`config.mk`:
```
export PLATFORM = asap7
export DESIGN_NAME = pipe_hazard_ctrl
export DESIGN_NICKNAME = d
export VERILOG_FILES = /design/src/rtl/pipe_hazard_ctrl.sv
export SDC_FILE = /design/constraint.sdc
export NUM_CORES = 1
export LEC_CHECK = 0
export BUFFER_PORTS_ARGS = -buffer_cell BUFx4_ASAP7_75t_R
export CORE_MARGIN = 0.5
export CORE_UTILIZATION = 50
export CORNER = TC
export DETAILED_ROUTE_END_ITERATION = 6
export PLACE_DENSITY = 0.77
export SYNTH_ARGS = -nofsm -noshare
export SYNTH_HDL_FRONTEND = slang
export SYNTH_SLANG_ARGS = --single-unit
export TNS_END_PERCENT = 30
```
`constraint.sdc`:
```
# times in ps, capacitances in fF
create_clock -name clk -period 770 [get_ports clk]
set_clock_uncertainty 10 [all_clocks]
set_input_delay 192.5 -clock clk [delete_from_list [all_inputs] [get_ports clk]]
set_output_delay 192.5 -clock clk [all_outputs]
set_load 2 [all_outputs]
```
`src/rtl/pipe_hazard_ctrl.sv`:
```
// Pipeline sequencing controller: load-use stall detection and CPU/DMA bus
// arbitration with pipeline drain and a grant watchdog.
module pipe_hazard_ctrl #(
    parameter int DRAIN_CYCLES = 3,
    parameter int MAX_GRANT    = 64,
    parameter int CNT_W        = 8
) (
    input  logic        clk,
    input  logic        rst_n,
    input  logic [4:0]  id_rs,
    input  logic [4:0]  id_rt,
    input  logic        id_uses_rt,
    input  logic [4:0]  ex_rd,
    input  logic        ex_mem_rd,
    input  logic        dma_req,
    output logic        pc_en,
    output logic        en_if_id,
    output logic        en_id_ex,
    output logic        bubble_id_ex,
    output logic        dma_grant,
    output logic        dma_timeout,
    output logic [15:0] stall_cnt
);

    typedef enum logic [2:0] {
        RUN,
        LU_STALL,
        DMA_DRAIN,
        DMA_GRANT,
        DMA_WAIT_LOW
    } state_t;

    state_t           state, state_nxt;
    logic [CNT_W-1:0] drain_cnt;
    logic [CNT_W-1:0] grant_cnt;
    logic             lu;
    logic             drain_last;
    logic             grant_last;

    function automatic logic [15:0] sat_inc16(input logic [15:0] v);
        return (v == 16'hFFFF) ? v : v + 16'd1;
    endfunction

    // Register 0 is hard-wired zero, so a load targeting it never hazards.
    assign lu = ex_mem_rd && (ex_rd != 5'd0) &&
                ((ex_rd == id_rs) || (id_uses_rt && (ex_rd == id_rt)));

    assign drain_last = (drain_cnt == CNT_W'(DRAIN_CYCLES - 1));
    assign grant_last = (grant_cnt == CNT_W'(MAX_GRANT - 1));

    always_comb begin
        state_nxt    = state;
        pc_en        = 1'b1;
        en_if_id     = 1'b1;
        en_id_ex     = 1'b1;
        bubble_id_ex = 1'b0;
        case (state)
            RUN: begin
                if (lu) begin
                    pc_en        = 1'b0;
                    en_if_id     = 1'b0;
                    bubble_id_ex = 1'b1;
                    state_nxt    = LU_STALL;
                end else if (dma_req) begin
                    state_nxt = DMA_DRAIN;
                end
            end
            LU_STALL: begin
                state_nxt = dma_req ? DMA_DRAIN : RUN;
            end
            DMA_DRAIN: begin
                pc_en        = 1'b0;
                en_if_id     = 1'b0;
                bubble_id_ex = 1'b1;
                if (!dma_req) begin
                    state_nxt = RUN;
                end else if (drain_last) begin
                    state_nxt = DMA_GRANT;
                end
            end
            DMA_GRANT: begin
                pc_en    = 1'b0;
                en_if_id = 1'b0;
                en_id_ex = 1'b0;
                if (!dma_req) begin
                    state_nxt = RUN;
                end else if (grant_last) begin
                    state_nxt = DMA_WAIT_LOW;
                end
            end
            DMA_WAIT_LOW: begin
                // Stall for load-use in place; the request must drop before re-arming.
                if (lu) begin
                    pc_en        = 1'b0;
                    en_if_id     = 1'b0;
                    bubble_id_ex = 1'b1;
                end
                if (!dma_req) begin
                    state_nxt = RUN;
                end
            end
            default: begin
                state_nxt = RUN;
            end
        endcase
        if (!rst_n) begin
            pc_en        = 1'b0;
            en_if_id     = 1'b0;
            en_id_ex     = 1'b0;
            bubble_id_ex = 1'b0;
        end
    end

    always_ff @(posedge clk or negedge rst_n) begin
        if (!rst_n) begin
            state       <= RUN;
            drain_cnt   <= '0;
            grant_cnt   <= '0;
            dma_grant   <= 1'b0;
            dma_timeout <= 1'b0;
            stall_cnt   <= '0;
        end else begin
            state       <= state_nxt;
            drain_cnt   <= (state == DMA_DRAIN) ? drain_cnt + CNT_W'(1) : '0;
            grant_cnt   <= (state == DMA_GRANT) ? grant_cnt + CNT_W'(1) : '0;
            dma_grant   <= (state_nxt == DMA_GRANT);
            dma_timeout <= (state == DMA_GRANT) && dma_req && grant_last;
            if (!pc_en) begin
                stall_cnt <= sat_inc16(stall_cnt);
            end
        end
    end

endmodule

```
`asap7_excerpts/config.mk`:
```
# Some lines of asap7/config.mk
# The design's config.mk overrides what is set with ?=.
export DONT_USE_CELLS          = *x1p*_ASAP7* *xp*_ASAP7*
export DONT_USE_CELLS          += SDF* ICG*
export IO_PLACER_H             ?= M4
export IO_PLACER_V             ?= M5
export MIN_ROUTING_LAYER       ?= M2
export MIN_CLK_ROUTING_LAYER   ?= M4
export MAX_ROUTING_LAYER       ?= M7
```
`asap7_excerpts/tech.lef`:
```
# Some lines of asap7/lef/asap7_tech_1x_201209.lef
LAYER M1
  TYPE ROUTING ;
  DIRECTION VERTICAL ;
  PITCH 0.036 ;
  WIDTH 0.018 ;
END M1
LAYER M2
  TYPE ROUTING ;
  DIRECTION HORIZONTAL ;
  WIDTH 0.018 ;
  PITCH 0.045 0.036 ;
END M2
LAYER M3
  TYPE ROUTING ;
  DIRECTION VERTICAL ;
  PITCH 0.036 ;
  WIDTH 0.018 ;
END M3
LAYER M4
  TYPE ROUTING ;
  DIRECTION HORIZONTAL ;
  PITCH 0.048 ;
  WIDTH 0.024 ;
END M4
LAYER M5
  TYPE ROUTING ;
  DIRECTION VERTICAL ;
  PITCH 0.048 ;
  WIDTH 0.024 ;
END M5
LAYER M6
  TYPE ROUTING ;
  DIRECTION HORIZONTAL ;
  PITCH 0.064 ;
  WIDTH 0.032 ;
END M6
LAYER M7
  TYPE ROUTING ;
  DIRECTION VERTICAL ;
  PITCH 0.064 ;
  WIDTH 0.032 ;
  TYPE ROUTING ;
  DIRECTION VERTICAL ;
END M7
# Some lines of asap7/lef/asap7sc7p5t_28_R_1x_220121a.lef
SITE asap7sc7p5t
  CLASS CORE ;
  SIZE 0.054 BY 0.270 ;
END asap7sc7p5t
```
`asap7_excerpts/setRC.tcl`:
```
# Some lines of asap7/setRC.tcl
# kohm/um and fF/um, for estimates until the routed wires are extracted.
set_layer_rc -layer M2 -resistance 4.62311E-02 -capacitance 1.84542E-01
set_layer_rc -layer M3 -resistance 3.63251E-02 -capacitance 1.53955E-01
set_layer_rc -layer M4 -resistance 2.03083E-02 -capacitance 1.89434E-01
set_layer_rc -layer M5 -resistance 1.93005E-02 -capacitance 1.71593E-01
set_layer_rc -layer M6 -resistance 1.18619E-02 -capacitance 1.76146E-01
set_layer_rc -layer M7 -resistance 1.25311E-02 -capacitance 1.47030E-01
set_wire_rc -signal -resistance 3.23151E-02 -capacitance 1.73323E-01
set_wire_rc -clock -resistance 5.13971E-02 -capacitance 1.44549E-01
```
`asap7_excerpts/cells.lib`:
```
/* Excerpt of the cell library that the flow read, with its values unchanged. It holds, for a
   selection of cell families, the type with the most instances after synthesis of the first run. It
   also covers part of the worst setup path after synthesis of the first run. Delay tables are given
   for some arcs of that path, cut to the rows and columns near its slews and loads. Where several
   tables fit an arc's edges, the slowest sets its delay; tables that set no delay on this path are
   left out. All files have the units and conditions of the first. Everything else is left out. */
/* asap7/lib/NLDM/asap7sc7p5t_AO_RVT_TT_nldm_211120.lib.gz */
library (asap7sc7p5t_AO_RVT_TT_nldm_211120) {
  delay_model : table_lookup;
  capacitive_load_unit (1,ff);
  leakage_power_unit : "1pW";
  time_unit : "1ps";
  voltage_unit : "1V";
  input_threshold_pct_fall : 50;
  input_threshold_pct_rise : 50;
  nom_temperature : 25;
  nom_voltage : 0.7;
  output_threshold_pct_fall : 50;
  output_threshold_pct_rise : 50;
  slew_lower_threshold_pct_fall : 10;
  slew_lower_threshold_pct_rise : 10;
  slew_upper_threshold_pct_fall : 90;
  slew_upper_threshold_pct_rise : 90;
  operating_conditions (PVT_0P7V_25C) {
    process : 1;
    temperature : 25;
    voltage : 0.7;
  }
  lu_table_template (delay_template_7x7_x1) {
    variable_1 : input_net_transition;
    variable_2 : total_output_net_capacitance;
  }
  cell (AO21x1_ASAP7_75t_R) {
    area : 0.08748;
    pin (Y) {
      direction : output;
      function : "(A1 * A2) + (B)";
      timing () {
        related_pin : "A1";
        timing_sense : positive_unate;
        timing_type : combinational;
        cell_fall (delay_template_7x7_x1) {
          index_1 ("5, 10, 20, 40");
          index_2 ("2.88, 5.76");
          values ( \
            "27.9998, 37.6705", \
            "29.479, 39.152", \
            "32.7291, 42.4191", \
            "38.3962, 48.1216" \
          );
        }
      }
    }
    pin (A1) {
      direction : input;
      capacitance : 0.556025;
      rise_capacitance : 0.556025;
      fall_capacitance : 0.547479;
    }
    pin (A2) {
      direction : input;
      capacitance : 0.57002;
      rise_capacitance : 0.57002;
      fall_capacitance : 0.56961;
    }
    pin (B) {
      direction : input;
      capacitance : 0.570737;
      rise_capacitance : 0.56451;
      fall_capacitance : 0.570737;
    }
  }
  cell (AO32x1_ASAP7_75t_R) {
    area : 0.11664;
    pin (Y) {
      direction : output;
      function : "(A1 * A2 * A3) + (B1 * B2)";
      timing () {
        related_pin : "A1";
        timing_sense : positive_unate;
        timing_type : combinational;
        when : "(A2 * A3 * B1 * !B2)";
        cell_fall (delay_template_7x7_x1) {
          index_1 ("10, 20, 40");
          index_2 ("0.72, 1.44, 2.88");
          values ( \
            "27.9323, 31.2992, 36.9718", \
            "30.3594, 33.7406, 39.4078", \
            "35.1016, 38.5225, 44.2085" \
          );
        }
      }
    }
    pin (A1) {
      direction : input;
      capacitance : 0.502399;
      rise_capacitance : 0.498511;
      fall_capacitance : 0.502399;
    }
    pin (A2) {
      direction : input;
      capacitance : 0.416872;
      rise_capacitance : 0.416872;
      fall_capacitance : 0.413182;
    }
    pin (A3) {
      direction : input;
      capacitance : 0.465327;
      rise_capacitance : 0.465327;
      fall_capacitance : 0.461051;
    }
    pin (B1) {
      direction : input;
      capacitance : 0.443051;
      rise_capacitance : 0.443051;
      fall_capacitance : 0.443037;
    }
    pin (B2) {
      direction : input;
      capacitance : 0.401133;
      rise_capacitance : 0.401133;
      fall_capacitance : 0.395474;
    }
  }
}
/* asap7/lib/NLDM/asap7sc7p5t_INVBUF_RVT_TT_nldm_220122.lib.gz */
library (asap7sc7p5t_INVBUF_RVT_TT_nldm_211120) {
  lu_table_template (delay_template_7x7_x1) {
    variable_1 : input_net_transition;
    variable_2 : total_output_net_capacitance;
  }
  cell (BUFx2_ASAP7_75t_R) {
    area : 0.0729;
    pin (Y) {
      direction : output;
      function : "A";
      timing () {
        related_pin : "A";
        timing_sense : positive_unate;
        timing_type : combinational;
        cell_rise (delay_template_7x7_x1) {
          index_1 ("5, 10, 20, 40");
          index_2 ("1.44, 2.88");
          values ( \
            "17.1391, 20.4947", \
            "18.9382, 22.2233", \
            "22.2077, 25.515", \
            "27.6291, 31.04" \
          );
        }
      }
    }
    pin (A) {
      direction : input;
      capacitance : 0.534279;
      rise_capacitance : 0.534279;
      fall_capacitance : 0.53423;
    }
  }
  cell (BUFx3_ASAP7_75t_R) {
    area : 0.08748;
    pin (Y) {
      direction : output;
      function : "A";
      timing () {
        related_pin : "A";
        timing_sense : positive_unate;
        timing_type : combinational;
        cell_fall (delay_template_7x7_x1) {
          index_1 ("20, 40, 80");
          index_2 ("2.88, 5.76, 11.52");
          values ( \
            "24.2364, 27.9728, 34.4761", \
            "30.5576, 34.4179, 41.1153", \
            "39.3076, 43.3931, 50.3196" \
          );
        }
      }
    }
    pin (A) {
      direction : input;
      capacitance : 0.62959;
      rise_capacitance : 0.62959;
      fall_capacitance : 0.629566;
    }
  }
  cell (INVx1_ASAP7_75t_R) {
    area : 0.04374;
    leakage_power () {
      value : 51.1588;
    }
    pin (Y) {
      direction : output;
      function : "!A";
    }
    pin (A) {
      direction : input;
      capacitance : 0.619928;
      rise_capacitance : 0.619928;
      fall_capacitance : 0.619647;
    }
  }
  cell (INVx2_ASAP7_75t_R) {
    area : 0.05832;
    pin (Y) {
      direction : output;
      function : "!A";
      timing () {
        related_pin : "A";
        timing_sense : negative_unate;
        timing_type : combinational;
        cell_rise (delay_template_7x7_x1) {
          index_1 ("20, 40, 80");
          index_2 ("1.44, 2.88, 5.76");
          values ( \
            "11.0707, 14.8192, 20.7805", \
            "14.8689, 20.0835, 27.8112", \
            "20.0249, 27.2426, 38.1003" \
          );
        }
      }
    }
    pin (A) {
      direction : input;
      capacitance : 1.19281;
      rise_capacitance : 1.19281;
      fall_capacitance : 1.19161;
    }
  }
}
/* asap7/lib/NLDM/asap7sc7p5t_OA_RVT_TT_nldm_211120.lib.gz */
library (asap7sc7p5t_OA_RVT_TT_nldm_211120) {
  lu_table_template (delay_template_7x7_x1) {
    variable_1 : input_net_transition;
    variable_2 : total_output_net_capacitance;
  }
  cell (OA211x2_ASAP7_75t_R) {
    area : 0.11664;
    pin (Y) {
      direction : output;
      function : "(A1 * B * C) + (A2 * B * C)";
      timing () {
        related_pin : "C";
        timing_sense : positive_unate;
        timing_type : combinational;
        when : "(A1 * A2 * B)";
        cell_fall (delay_template_7x7_x1) {
          index_1 ("5, 10");
          index_2 ("1.44, 2.88, 5.76");
          values ( \
            "37.0058, 41.0607, 47.5157", \
            "38.6479, 42.7264, 49.1665" \
          );
        }
      }
    }
    pin (A1) {
      direction : input;
      capacitance : 0.488092;
      rise_capacitance : 0.483123;
      fall_capacitance : 0.488092;
    }
    pin (A2) {
      direction : input;
      capacitance : 0.516908;
      rise_capacitance : 0.516651;
      fall_capacitance : 0.516908;
    }
    pin (B) {
      direction : input;
      capacitance : 0.393812;
      rise_capacitance : 0.393812;
      fall_capacitance : 0.387549;
    }
    pin (C) {
      direction : input;
      capacitance : 0.404454;
      rise_capacitance : 0.404454;
      fall_capacitance : 0.395856;
    }
  }
}
/* asap7/lib/NLDM/asap7sc7p5t_SEQ_RVT_TT_nldm_220123.lib */
library (asap7sc7p5t_SEQ_RVT_TT_nldm_220123) {
  cell (DFFASRHQNx1_ASAP7_75t_R) {
    area : 0.37908;
    leakage_power () {
      value : 288.555;
    }
    pin (QN) {
      direction : output;
      function : "IQN";
    }
    pin (CLK) {
      direction : input;
      capacitance : 0.462899;
      rise_capacitance : 0.462899;
      fall_capacitance : 0.461096;
    }
    pin (D) {
      direction : input;
      capacitance : 0.561679;
      rise_capacitance : 0.561679;
      fall_capacitance : 0.558755;
    }
    pin (RESETN) {
      direction : input;
      capacitance : 0.73979;
      rise_capacitance : 0.73979;
      fall_capacitance : 0.737324;
    }
    pin (SETN) {
      direction : input;
      capacitance : 1.07945;
      rise_capacitance : 1.07724;
      fall_capacitance : 1.07945;
    }
    ff (IQN,IQNN) {
      clear : "!SETN";
      clocked_on : "CLK";
      next_state : "!D";
      preset : "!RESETN";
    }
  }
}
/* asap7/lib/NLDM/asap7sc7p5t_SIMPLE_RVT_TT_nldm_211120.lib.gz */
library (asap7sc7p5t_SIMPLE_RVT_TT_nldm_211120) {
  lu_table_template (delay_template_7x7_x1) {
    variable_1 : input_net_transition;
    variable_2 : total_output_net_capacitance;
  }
  cell (AND3x1_ASAP7_75t_R) {
    area : 0.08748;
    leakage_power () {
      value : 100.76;
    }
    pin (Y) {
      direction : output;
      function : "(A * B * C)";
    }
    pin (A) {
      direction : input;
      capacitance : 0.589755;
      rise_capacitance : 0.589102;
      fall_capacitance : 0.589755;
    }
    pin (B) {
      direction : input;
      capacitance : 0.553015;
      rise_capacitance : 0.553015;
      fall_capacitance : 0.541101;
    }
    pin (C) {
      direction : input;
      capacitance : 0.55229;
      rise_capacitance : 0.55229;
      fall_capacitance : 0.539277;
    }
  }
  cell (NAND2x1_ASAP7_75t_R) {
    area : 0.08748;
    leakage_power () {
      value : 91.2355;
    }
    pin (Y) {
      direction : output;
      function : "(!A) + (!B)";
    }
    pin (A) {
      direction : input;
      capacitance : 0.990183;
      rise_capacitance : 0.990183;
      fall_capacitance : 0.953971;
    }
    pin (B) {
      direction : input;
      capacitance : 0.990331;
      rise_capacitance : 0.988843;
      fall_capacitance : 0.990331;
    }
  }
  cell (XNOR2x1_ASAP7_75t_R) {
    area : 0.17496;
    leakage_power () {
      value : 232.348;
    }
    pin (Y) {
      direction : output;
      function : "(A * B) + (!A * !B)";
      timing () {
        related_pin : "A";
        timing_sense : positive_unate;
        timing_type : combinational;
        when : "B";
        cell_fall (delay_template_7x7_x1) {
          index_1 ("5, 10, 20");
          index_2 ("0.72, 1.44");
          values ( \
            "17.6996, 19.9394", \
            "19.3918, 21.6212", \
            "22.6639, 24.9484" \
          );
        }
      }
    }
    pin (A) {
      direction : input;
      capacitance : 1.51956;
      rise_capacitance : 1.48636;
      fall_capacitance : 1.51956;
    }
    pin (B) {
      direction : input;
      capacitance : 1.51635;
      rise_capacitance : 1.50544;
      fall_capacitance : 1.51635;
    }
  }
}
```
==> Word level (Yosys, flattened, before mapping) <==
Index checks and enable logic that the tools add are counted.
{ "op_classes": {"addsub": 3, "n_eq_ne": 10, "n_mux": 19, "n_bitwise": 2, "reduce_logical": 11} }
{ "ops": {"columns": ["cell", "count"], "rows": [
  ["3-bit two-way mux", 7],
  ["16-bit by 1-bit adder with 16-bit output, second input constant", 1],
  ["8-bit by 1-bit adder with 8-bit output, second input constant", 2],
  ["16-bit == test, second input constant", 1],
  ["8-bit two-way mux", 2],
  ["3-bit case mux with 5 select lines", 1],
  ["5-bit == test", 2],
  ["3-bit by 2-bit == test with 1-bit output, second input constant", 3],
  ["8-bit by 2-bit == test with 1-bit output, second input constant", 1],
  ["8-bit by 6-bit == test with 1-bit output, second input constant", 1],
  ["1-bit two-way mux", 6],
  ["1-bit logical AND", 5],
  ["5-bit nonzero test", 1],
  ["1-bit case mux with 2 select lines", 2],
  ["2-bit OR reduction", 2],
  ["3-bit by 1-bit == test with 1-bit output, second input constant", 1],
  ["3-bit == test, second input constant", 1],
  ["3-bit zero test", 1],
  ["2-bit two-way mux", 1],
  ["1-bit NOT", 2],
  ["2-bit AND reduction", 1],
  ["1-bit logical OR", 1]
]} }
{ "word_totals": {"register_bits": 37, "input_bits": 20, "output_inout_bits": 22, "wordCells": 51} }

==> Longest topological paths before layout <==
Gate-level depths: netlist of the first run.
{ "depth": {"depth_word": 9, "ltp_mapped": 7, "depth_no_buf": 6} }

==> Worst setup path before layout of the first run <==
No wires, ideal clock.
{ "synth_timing": {"kind": "input to output", "startpoint": "in ex_rd[2]", "endpoint": "out pc_en", "arrival_time_ps": 383.9, "required_ps": 567.5, "setup_slack_ps": 183.6, "stages": 7, "path_buffers": 2, "cell_sequence": "XNOR2x1 > OA211x2 > AO32x1 > AO21x1 > BUFx3 > INVx2 > BUFx2"} }
{ "synth_via": {"elab_chain_len": 7, "elab_cells_between_ends": 10, "cone_classes": "eq/ne: 2; mux: 3; reduce/logical: 5"} }
{ "synth_lines": {"columns": ["item", "line_no", "rtl"], "rows": [
  ["from (decl)", "13", "input logic [4:0] ex_rd,"],
  ["5-bit == test", "46", "((ex_rd == id_rs) || (id_uses_rt && (ex_rd == id_rt)));"],
  ["1-bit logical AND", "46", null],
  ["1-bit logical OR", "46", null],
  ["1-bit logical AND (*)", "45", "assign lu = ex_mem_rd && (ex_rd != 5'd0) &&"],
  ["1-bit two-way mux (*)", null, null],
  ["1-bit case mux with 2 select lines (*)", null, null],
  ["1-bit two-way mux (*)", null, null],
  ["to (decl)", "16", "output logic pc_en,"]
]} }
Mark *: on every way between the ends. The rest lies on a longest branch, timed or not.

==> Worst setup path after layout of the first run <==
{ "layout_timing": {"startpoint": "in ex_rd[2]", "endpoint": "out en_if_id"} }
{ "layout_via": {"elab_chain_len": 7, "elab_cells_between_ends": 10, "cone_classes": "eq/ne: 2; mux: 3; reduce/logical: 5"} }
{ "layout_lines": {"columns": ["item", "line_no", "rtl"], "rows": [
  ["5-bit == test", "46", null],
  ["1-bit logical AND", "46", null],
  ["1-bit logical OR", "46", null],
  ["1-bit logical AND (*)", "45", null],
  ["1-bit two-way mux (*)", "59, 93", null],
  ["1-bit case mux with 2 select lines (*)", "57", "case (state)"],
  ["1-bit two-way mux (*)", "106", "if (!rst_n) begin"],
  ["to (decl)", "17", "output logic en_if_id,"]
]} }
Marked as above.

==> Cells and area after synthesis of the first run, for the excerpt's cell types <==
{ "synth_cells_by_type": {"columns": ["lib_cell", "count", "total_area_um2"], "rows": [
  ["DFFASRHQNx1", 37, 14.026],
  ["INVx1", 26, 1.137],
  ["AND3x1", 20, 1.750],
  ["XNOR2x1", 12, 2.100],
  ["NAND2x1", 11, 0.962],
  ["AO21x1", 4, 0.350],
  ["AO32x1", 3, 0.350],
  ["BUFx2", 3, 0.219],
  ["OA211x2", 2, 0.233],
  ["BUFx3", 2, 0.175],
  ["INVx2", 1, 0.058],
  ["types not in the excerpt (18)", 73, 7.961],
  ["all cells", 194, 29.320]
]} }

==> Worst setup path after synthesis of the first run, arc by arc <==
No wires, ideal clock.
{ "synth_launch": {"kind": "input to output", "port_arrival_ps": 192.5} }
{ "synth_arcs": {"columns": ["lib_cell", "arc", "edges", "in_slew_ps", "load_cap_fF", "arc_delay_ps"], "rows": [
  ["XNOR2x1", "A->Y", "fall->fall", 0.0, 0.40, 15.0],
  ["OA211x2", "C->Y", "fall->fall", 9.7, 0.50, 35.9],
  ["AO32x1", "A1->Y", "fall->fall", 12.4, 1.02, 29.9],
  ["AO21x1", "A1->Y", "fall->fall", 13.9, 4.44, 36.0],
  ["BUFx3", "A->Y", "fall->fall", 33.7, 7.69, 34.6],
  ["INVx2", "A->Y", "fall->rise", 22.1, 3.42, 16.5],
  ["BUFx2", "A->Y", "rise->rise", 19.9, 2.00, 23.5]
]} }
{ "synth_path_end": {"arrival_time_ps": 383.9, "required_ps": 567.5, "setup_slack_ps": 183.6} }

==> results of run 1 <==
[power groups by stage]
stage | sequential (mW) | clock, mW | combinational [mW]
3_5_place_dp | 0.0705 | 0 | 0.0541
4_1_cts | 0.0690 | 0.0330 | 0.0542
6_report | 0.0688 | 0.0323 | 0.0539
2_1_floorplan | 0.0686 | 0 | 0.0336
3_3_place_gp | 0.0704 | 0 | 0.0535
5_1_grt | 0.0700 | 0.0343 | 0.0564
[critical path, stage by stage]
cell	delay [ps]
BUFx4	25
XNOR2x2	29
AND3x1	24
AO32x1	28
AO21x1	72
INVx2	25
BUFx4	35
[per-stage QoR]
| step | hold slack, ps | std cells | area, um2 | utilization [%] | total power [mW] |
|---|---|---|---|---|---|
| floorplan | 49.2 | 230 | 30.9 | - | 0.102 |
| global placement | 52.3 | 322 | 36.3 | 63.1 | 0.124 |
| detailed placement | 53.9 | 322 | 36.3 | 63.1 | 0.125 |
| CTS | 51.9 | 330 | 37.0 | 64.3 | 0.156 |
| global route | 52.5 | 330 | 37.0 | 64.3 | 0.161 |
| finish | 50.8 | 330 | 37.0 | 64.3 | 0.155 |
[per-layer routing]
| metal | up-vias | part of all wire [%] | GRT usage [%] |
|---|---|---|---|
| M7 | - | 0 | 0 |
| M6 | 0 | 0 | 0 |
| M5 | 0 | 4.5 | 3.31 |
| M4 | 30 | 6.7 | 2.73 |
| M3 | 90 | 52 | 16.2 |
| M2 | 1073 | 37 | 17.1 |
| M1 | 746 | - | - |
[area by class of cell]
type                            instances  area share (%)
Tie cell                               37            4.37
Clock buffer                            6            1.54
Tap cell                               56            4.41
Inverter                               27            3.23
Multi-Input combinational cell        124            36.9
Timing Repair Buffer                   41            11.3
Sequential cell                        37            37.9
Clock inverter                          2           0.394
[how the worst max path moves through the flow]
stage,endpoint,slack (ps),depth (start not counted)
floorplan,pc_en,184,7
global placement,en_if_id,136,7
detailed placement,en_if_id,135,7
CTS,en_if_id,133,7
global route,en_if_id,123,7
finish,en_if_id,135,7
[Yosys cell counts, types with 3 or more instances]
| master | count |
|---|---|
| AND2x2 | 13 |
| AND3x1 | 20 |
| AND4x1 | 6 |
| AO21x1 | 4 |
| AO32x1 | 3 |
| AOI21x1 | 3 |
| BUFx2 | 3 |
| DFFASRHQNx1 | 37 |
| INVx1 | 26 |
| NAND2x1 | 11 |
| NOR2x1 | 8 |
| OAI21x1 | 3 |
| OR2x2 | 4 |
| OR3x1 | 8 |
| OR4x1 | 3 |
| OR5x1 | 4 |
| XNOR2x1 | 12 |
| XNOR2x2 | 7 |
| XOR2x2 | 5 |
[state kept, by name (all words and copies together) (netlist names)]
| signal | count |
|---|---|
| stall_cnt | 16 |
| state | 3 |
| drain_cnt | 8 |
| grant_cnt | 8 |
| dma_timeout | 1 |
| dma_grant | 1 |
[cells by family after synthesis]
group / Yosys count / synth area share (%)
buffers and inverters: 32 / 5.42
AOI/OAI and AO/OA: 19 / 7.36
DFF: 37 / 47.8
xor gates and xnor gates: 24 / 13.7
other: 1 / 0.149
and+or+nand+nor: 81 / 25.5
==> flow_summary.json, run 1 <==
{
  "status": "finished clean",
  "drc": 0,
  "fin_crit_ps": 635,
  "cts_tree": "built",
  "hold_viol": 0,
  "yosysTopAreaCell": "DFFASRHQNx1",
  "hold_path_depth": 1,
  "tightest_slew_ps": 138,
  "synth_top_cell_area_share_pct": 47.8,
  "synth_area_per_cell_um2": 0.151,
  "wl_m4_um": 30,
  "n_antenna_cell": 0,
  "ys.flop_type": "DFFASRHQNx1",
  "synth_area_um2": 29.3,
  "wl_per_cell_um": 1.35,
  "wl_um": 445,
  "multiInputGateArea_um2": 13.7,
  "final-seq-area_um2": 14.0,
  "power_density_nw_per_um2": 4190,
  "fin_crit_sh_pct": 82.5,
  "final_common_cell": "BUFx4",
  "dp_hpwl_um": 349,
  "numCtsBuffers": 5,
  "post_cts_resized": 0,
  "final_cell_mix": "BUFx4, DFFASRHQNx1, TIEHIx1",
  "synth_seq_cells": 37,
  "peakVddDrop_uv": 1070,
  "drtPass1Iterations": 4,
  "maxCapViolCount": 0,
  "grt_pass1_wl_um": 769,
  "hp-class": "reg -> reg",
  "viasPerCell": 5.88,
  "syn2layout_area_growth_pct": 26.3,
  "ys_types": 29,
  "reg2reg_from": "stall_cnt[0]",
  "r2r_slack_ps": 418,
  "setup_violations": 0,
  "swShare_pct": 36.3,
  "coreArea_um2": 57.6,
  "grt_overflow_total": 0,
  "insertion_delay_ps": 54,
  "final_antenna_net_count": 0,
  "setup.worst_path.start": "ex_rd[2]",
  "slew_headroom_pct": 56.9,
  "grt_util_all_layers_pct": 8.03,
  "arrival_ps": 433,
  "row_count": 28,
  "ys_seq_area_share_pct": 47.8,
  "clockBufferDepth": 2,
  "synthTopCellsByArea": "DFFASRHQNx1, XNOR2x1, AND3x1, AND2x2, INVx1",
  "critPathMaxFanout": 17,
  "portBuffers": 41,
  "clk_pin_slew_ps": 37,
  "synthArstFlopShare_pct": 100,
  "wl_m3_um": 231,
  "clock-sinks": 37,
  "p_switching_mw": 0.0563,
  "start_kind": "input port",
  "post-cts-setup-buffers": 0,
  "whs_endpoint": "stall_cnt[11]",
  "seqPwrFrac_pct": 44.4,
  "grt_max_degree": 41,
  "die_w_um": 8.66,
  "start_util_pct": 50.9,
  "grt_pass1_vias": 1888,
  "fmax_mhz": 1570,
  "syn_inst": 194,
  "rr_worst_depth": 6,
  "initialDrtViolationCount": 15,
  "timing.final.ws_setup_ps": 135,
  "wl_m2_um": 164,
  "worst_r2r_endpoint": "stall_cnt[9]",
  "rsz0062_at_grt": "no",
  "pwr-share-comb_pct": 34.8,
  "clkPwrFrac_pct": 20.9,
  "tns_ps": 0,
  "num-fill-cells": 330,
  "crit_path_end_kind": "primary output",
  "yosysWarnings": 1,
  "path_class": "in -> out",
  "final_nets": 293,
  "die_area_um2": 74.9,
  "dp_slack_ps": 135,
  "layout-drive-gt1-share_pct": 30.7,
  "leakagePower_nw": 25.4,
  "root_buffer": "BUFx2",
  "hp-start": "stall_cnt[11]",
  "fp.dieH_um": 8.66,
  "drv_slew": 0,
  "gp_congestion": 0.539,
  "hold_buffers": 0,
  "cts_max_level": 2,
  "dr_total_vias": 1939,
  "cp_data_required_time_ps": 568,
  "p_int_mw": 0.0986,
  "ios": 42
}
Power figures use the tool's default switching activity.
==> inputs of run 2 (changes only) <==
--- a/config.mk
+++ b/config.mk
@@ -10,7 +10,7 @@
 export CORE_UTILIZATION = 50
 export CORNER = TC
 export DETAILED_ROUTE_END_ITERATION = 6
-export PLACE_DENSITY = 0.77
+export PLACE_DENSITY = 0.8
 export SYNTH_ARGS = -nofsm -noshare
 export SYNTH_HDL_FRONTEND = slang
 export SYNTH_SLANG_ARGS = --single-unit
==> constraint.sdc (replaced) <==
# times in ps, capacitances in fF
create_clock -name clk -period 510 [get_ports clk]
set_clock_uncertainty 10 [all_clocks]
set_input_delay 127.5 -clock clk [delete_from_list [all_inputs] [get_ports clk]]
set_output_delay 127.5 -clock clk [all_outputs]
set_load 2 [all_outputs]
==> run 2 against run 1 <==
Non-clock buffer count grew 1. Wire length rose by 3.1%. Register-to-register slack lost 260 ps. Sequential power is 51% higher. Flip-flop and latch count is the same. First-iteration DRC count grew to 2.7 times the previous value. Combinational power rose by 51%. Die area is the same. Worst hold slack improved by 0.88 ps. Critical path type unchanged. Highest routed layer unchanged.
==> flow_summary.json, run 2 (same netlist as run 1, synthesis figures left out) <==
{
  "clock-sinks": 37,
  "grt_pass1_vias": 1873,
  "layout-drive-gt1-share_pct": 30.9,
  "die_area_um2": 74.9,
  "cp_data_required_time_ps": 373,
  "post_cts_resized": 0,
  "leakagePower_nw": 25.7,
  "coreArea_um2": 57.6,
  "grt_util_all_layers_pct": 8.13,
  "ios": 42,
  "reg_top3": "stall_cnt (16), drain_cnt (8), grant_cnt (8)",
  "final_cell_mix": "BUFx4, DFFASRHQNx1, TIEHIx1",
  "syn2layout_area_growth_pct": 27.1,
  "tns_ps": 0,
  "viasPerCell": 5.98,
  "power_mw": 0.241,
  "wl_per_cell_um": 1.39,
  "tightest_slew_ps": 96.8,
  "cts_max_level": 2,
  "status": "finished clean",
  "n_antenna_cell": 0,
  "portBuffers": 41,
  "critPathMaxFanout": 3,
  "whs_ps": 51.6,
  "gp_congestion": 0.553,
  "fp.dieH_um": 8.66,
  "crit_slowest_cell": "OA211x2",
  "hold_viol": 0,
  "drv_slew": 0,
  "dp_slack_ps": 57.2,
  "largest_register_ffs": 16,
  "numCtsBuffers": 5,
  "clk_pin_slew_ps": 32,
  "num-fill-cells": 316,
  "cts_tree": "built",
  "slew_headroom_pct": 69.8,
  "placed_area_um2": 36.4,
  "final_common_cell": "BUFx4",
  "timing.final.ws_setup_ps": 56.3,
  "start_util_pct": 50.9,
  "fin_crit_ps": 454,
  "hold_buffers": 0,
  "row_count": 28,
  "grt_max_degree": 41,
  "final_antenna_net_count": 0,
  "crit_path_end_kind": "primary output",
  "rsz0062_at_grt": "no",
  "arrival_ps": 316,
  "start_kind": "input port",
  "clockBufferDepth": 2,
  "grt_pass1_wl_um": 797,
  "fin_crit_sh_pct": 89.0,
  "die_w_um": 8.66,
  "maxCapViolCount": 0,
  "drtPass1Iterations": 2,
  "initialDrtViolationCount": 40,
  "postLayoutCellArea_um2": 37.3,
  "crit_family": "compound AO/OA/AOI/OAI gates",
  "fmax_mhz": 2200,
  "cp_cell_sequence": "BUFx4, XNOR2x1, OA211x2, AO32x1, AND2x2, OA21x2, BUFx4",
  "hp-class": "reg -> reg",
  "regMostFlops": "stall_cnt",
  "dp_hpwl_um": 350,
  "drc": 0,
  "peakVddDrop_uv": 1840,
  "grt_overflow_total": 0,
  "stdcell_count": 331,
  "insertion_delay_ps": 52,
  "crit_top_cell": "BUFx4",
  "post-cts-setup-buffers": 0,
  "path_buf_inv": 2,
  "final_nets": 294,
  "setup_violations": 0,
  "dr_total_vias": 1980,
  "post-route-util_pct": 64.7,
  "path_class": "in -> out",
  "root_buffer": "BUFx2",
  "place_inst": 323,
  "power_density_nw_per_um2": 6480,
  "wl_um": 459,
  "cpPeakStageDelay_ps": 36
}
==> run 2: final cells by class <==
cell class | count | area, um2 | share of cell area, %
Tie cell | 37 | 1.62 | 4.34
Tap cell | 56 | 1.63 | 4.38
Clock buffer | 8 | 0.846 | 2.27
Sequential cell | 37 | 14.0 | 37.7
Inverter | 27 | 1.20 | 3.21
Multi-Input combinational cell | 124 | 13.7 | 36.7
Timing Repair Buffer | 42 | 4.27 | 11.5
==> run 2: worst paths after layout <==
| path | depth (start not counted) | startpoint | end | slack [ps] |
|---|---|---|---|---|
| setup / recovery | 7 | ex_rd[2] | bubble_id_ex | 56 |
| hold / removal | 1 | stall_cnt[15] | stall_cnt[15] | 52 |
| setup reg to reg | 6 | stall_cnt[0] | stall_cnt[10] | 153 |
| hold reg to reg | 1 | stall_cnt[15] | stall_cnt[15] | 52 |
| max in group asynchronous | 1 | rst_n | stall_cnt[13] | 383 |
| min in group asynchronous | 1 | rst_n | state[0] | 78 |
==> run 2: metal layers <==
layer	GRT usage [%]	wire length, um	part of all wire (%)
M2	17.7	159	35
M3	16.6	245	53
M4	2.79	42	9.2
M5	2.74	13	2.8
M6	0	0	0
M7	0	0	0
==> run 2: power breakdown <==
part / internal (mW) / total, mW / switching (mW)
Sequential: 0.0824 / 0.104 / 0.0220
Combinational: 0.0470 / 0.0814 / 0.0343
Clock: 0.0282 / 0.0555 / 0.0272
Total: 0.158 / 0.241 / 0.0835
==> inputs of run 3 (changes only) <==
--- a/config.mk
+++ b/config.mk
@@ -5,7 +5,7 @@
 export SDC_FILE = /design/constraint.sdc
 export NUM_CORES = 1
 export LEC_CHECK = 0
-export BUFFER_PORTS_ARGS = -buffer_cell BUFx4_ASAP7_75t_R
+export BUFFER_PORTS_ARGS = -buffer_cell BUFx2_ASAP7_75t_R
 export CORE_MARGIN = 0.5
 export CORE_UTILIZATION = 50
 export CORNER = TC
==> run 3 against run 2 <==
Utilization fell by 2.2 points. Count of clock-buffer cells in the layout fell by 2. First-iteration DRC count fell by 48%. Non-clock buffer count rose by 1. Largest cell class unchanged. Die area did not move. Via count fell by 0.56%. Cell area fell by 3.3%. Register-to-register slack improved by 5 ps. Critical path depth did not move. Sequential share of layout area rose by 1.3 points. Combinational power fell by 12%. Critical path type unchanged.
==> flow_summary.json, run 3 (same netlist as run 1, synthesis figures left out) <==
{
  "status": "finished clean",
  "final_antenna_net_count": 0,
  "wl_per_cell_um": 1.30,
  "whs_ps": 51.7,
  "tns_ps": 0,
  "drtPass1Iterations": 2,
  "fin_crit_sh_pct": 87.1,
  "insertion_delay_ps": 53,
  "cp_data_required_time_ps": 373,
  "dr_total_vias": 1969,
  "wl_um": 433,
  "start_util_pct": 50.9,
  "post-cts-setup-buffers": 0,
  "dp_hpwl_um": 337,
  "clockBufferDepth": 2,
  "leakagePower_nw": 23.3,
  "clk_pin_slew_ps": 37,
  "grt_pass1_wl_um": 726,
  "gp_congestion": 0.545,
  "drv_slew": 0,
  "row_count": 28,
  "start_kind": "input port",
  "peakVddDrop_uv": 1450,
  "hold_buffers": 0,
  "die_area_um2": 74.9,
  "layout-drive-gt1-share_pct": 31.2,
  "critPathMaxFanout": 3,
  "numCtsBuffers": 5,
  "syn2layout_area_growth_pct": 22.8,
  "arrival_ps": 307,
  "grt_max_degree": 23,
  "n_antenna_cell": 0,
  "post_cts_resized": 0,
  "regMostFlops": "stall_cnt",
  "clock-sinks": 37,
  "path_class": "in -> out",
  "final_cell_mix": "BUFx2, DFFASRHQNx1, TIEHIx1",
  "die_w_um": 8.66,
  "grt_util_all_layers_pct": 7.44,
  "cts_tree": "built",
  "final_nets": 295,
  "rsz0062_at_grt": "no",
  "grt_pass1_vias": 1778,
  "cts_max_level": 2,
  "hold_viol": 0,
  "initialDrtViolationCount": 21,
  "coreArea_um2": 57.6,
  "dp_slack_ps": 67.1,
  "ios": 42,
  "portBuffers": 41,
  "setup_violations": 0,
  "drc": 0,
  "maxCapViolCount": 0,
  "root_buffer": "BUFx2",
  "fin_crit_ps": 444,
  "timing.final.ws_setup_ps": 66.0,
  "hp-class": "reg -> reg",
  "fmax_mhz": 2250,
  "slew_headroom_pct": 70.1,
  "reg_top3": "stall_cnt (16), drain_cnt (8), grant_cnt (8)",
  "grt_overflow_total": 0,
  "crit_path_end_kind": "primary output",
  "tightest_slew_ps": 95.7,
  "final_common_cell": "BUFx2",
  "viasPerCell": 5.93,
  "fp.dieH_um": 8.66,
  "largest_register_ffs": 16,
  "power_density_nw_per_um2": 6240
}
[run 3: layout make-up]
class / count / area [um2]
well taps: 56 / 1.63
clock inverters: 2 / 0.146
inverters: 27 / 1.20
clock buffers: 6 / 0.569
fillers: 313 / 21.5
multi-input cells: 124 / 13.7
repair buffers: 43 / 3.16
flip-flops and latches: 37 / 14.0
tie cells: 37 / 1.62
[run 3: power breakdown]
part           internal (mW)  switching [mW]  total (mW)
clock network         0.0198          0.0294      0.0492
logic                 0.0377          0.0340      0.0717
registers             0.0823          0.0215       0.104
total                  0.140          0.0849       0.225
[run 3: stage by stage]
step | std cells | power, mW | util (%) | instance area, um2
2_1_floorplan | 230 | 0.154 | - | 30.9
3_3_place_gp | 324 | 0.177 | 61.3 | 35.3
3_5_place_dp | 324 | 0.178 | 61.3 | 35.3
4_1_cts | 332 | 0.226 | 62.6 | 36.0
5_1_grt | 332 | 0.233 | 62.6 | 36.0
6_report | 332 | 0.225 | 62.6 | 36.0
[run 3: worst paths after layout]
check | from | to | slack, ps | cells past startpoint
max in group asynchronous | rst_n | stall_cnt[8] | 338 | 2
setup reg to reg | stall_cnt[0] | stall_cnt[9] | 158 | 6
hold reg to reg | stall_cnt[11] | stall_cnt[11] | 52 | 1
min in group asynchronous | rst_n | dma_grant | 67 | 1
setup / recovery | ex_rd[2] | bubble_id_ex | 66 | 7
hold / removal | stall_cnt[11] | stall_cnt[11] | 52 | 1
[run 3: layer usage]
layer  vias to the layer above  global-route usage (%)  wire, um
M5                           0                    2.97        13
M4                          21                    2.68        39
M2                        1087                    16.8       167
M7                           -                       0         0
M6                           0                       0         0
M3                         110                    14.2       213
M1                         751                       -         -
[run 3: worst max-delay path, stage by stage]
cell and delay (ps):
BUFx2 20, XNOR2x1 21, OA211x2 36, AO32x1 31, AND2x2 25, OA21x2 24
BUFx2 21
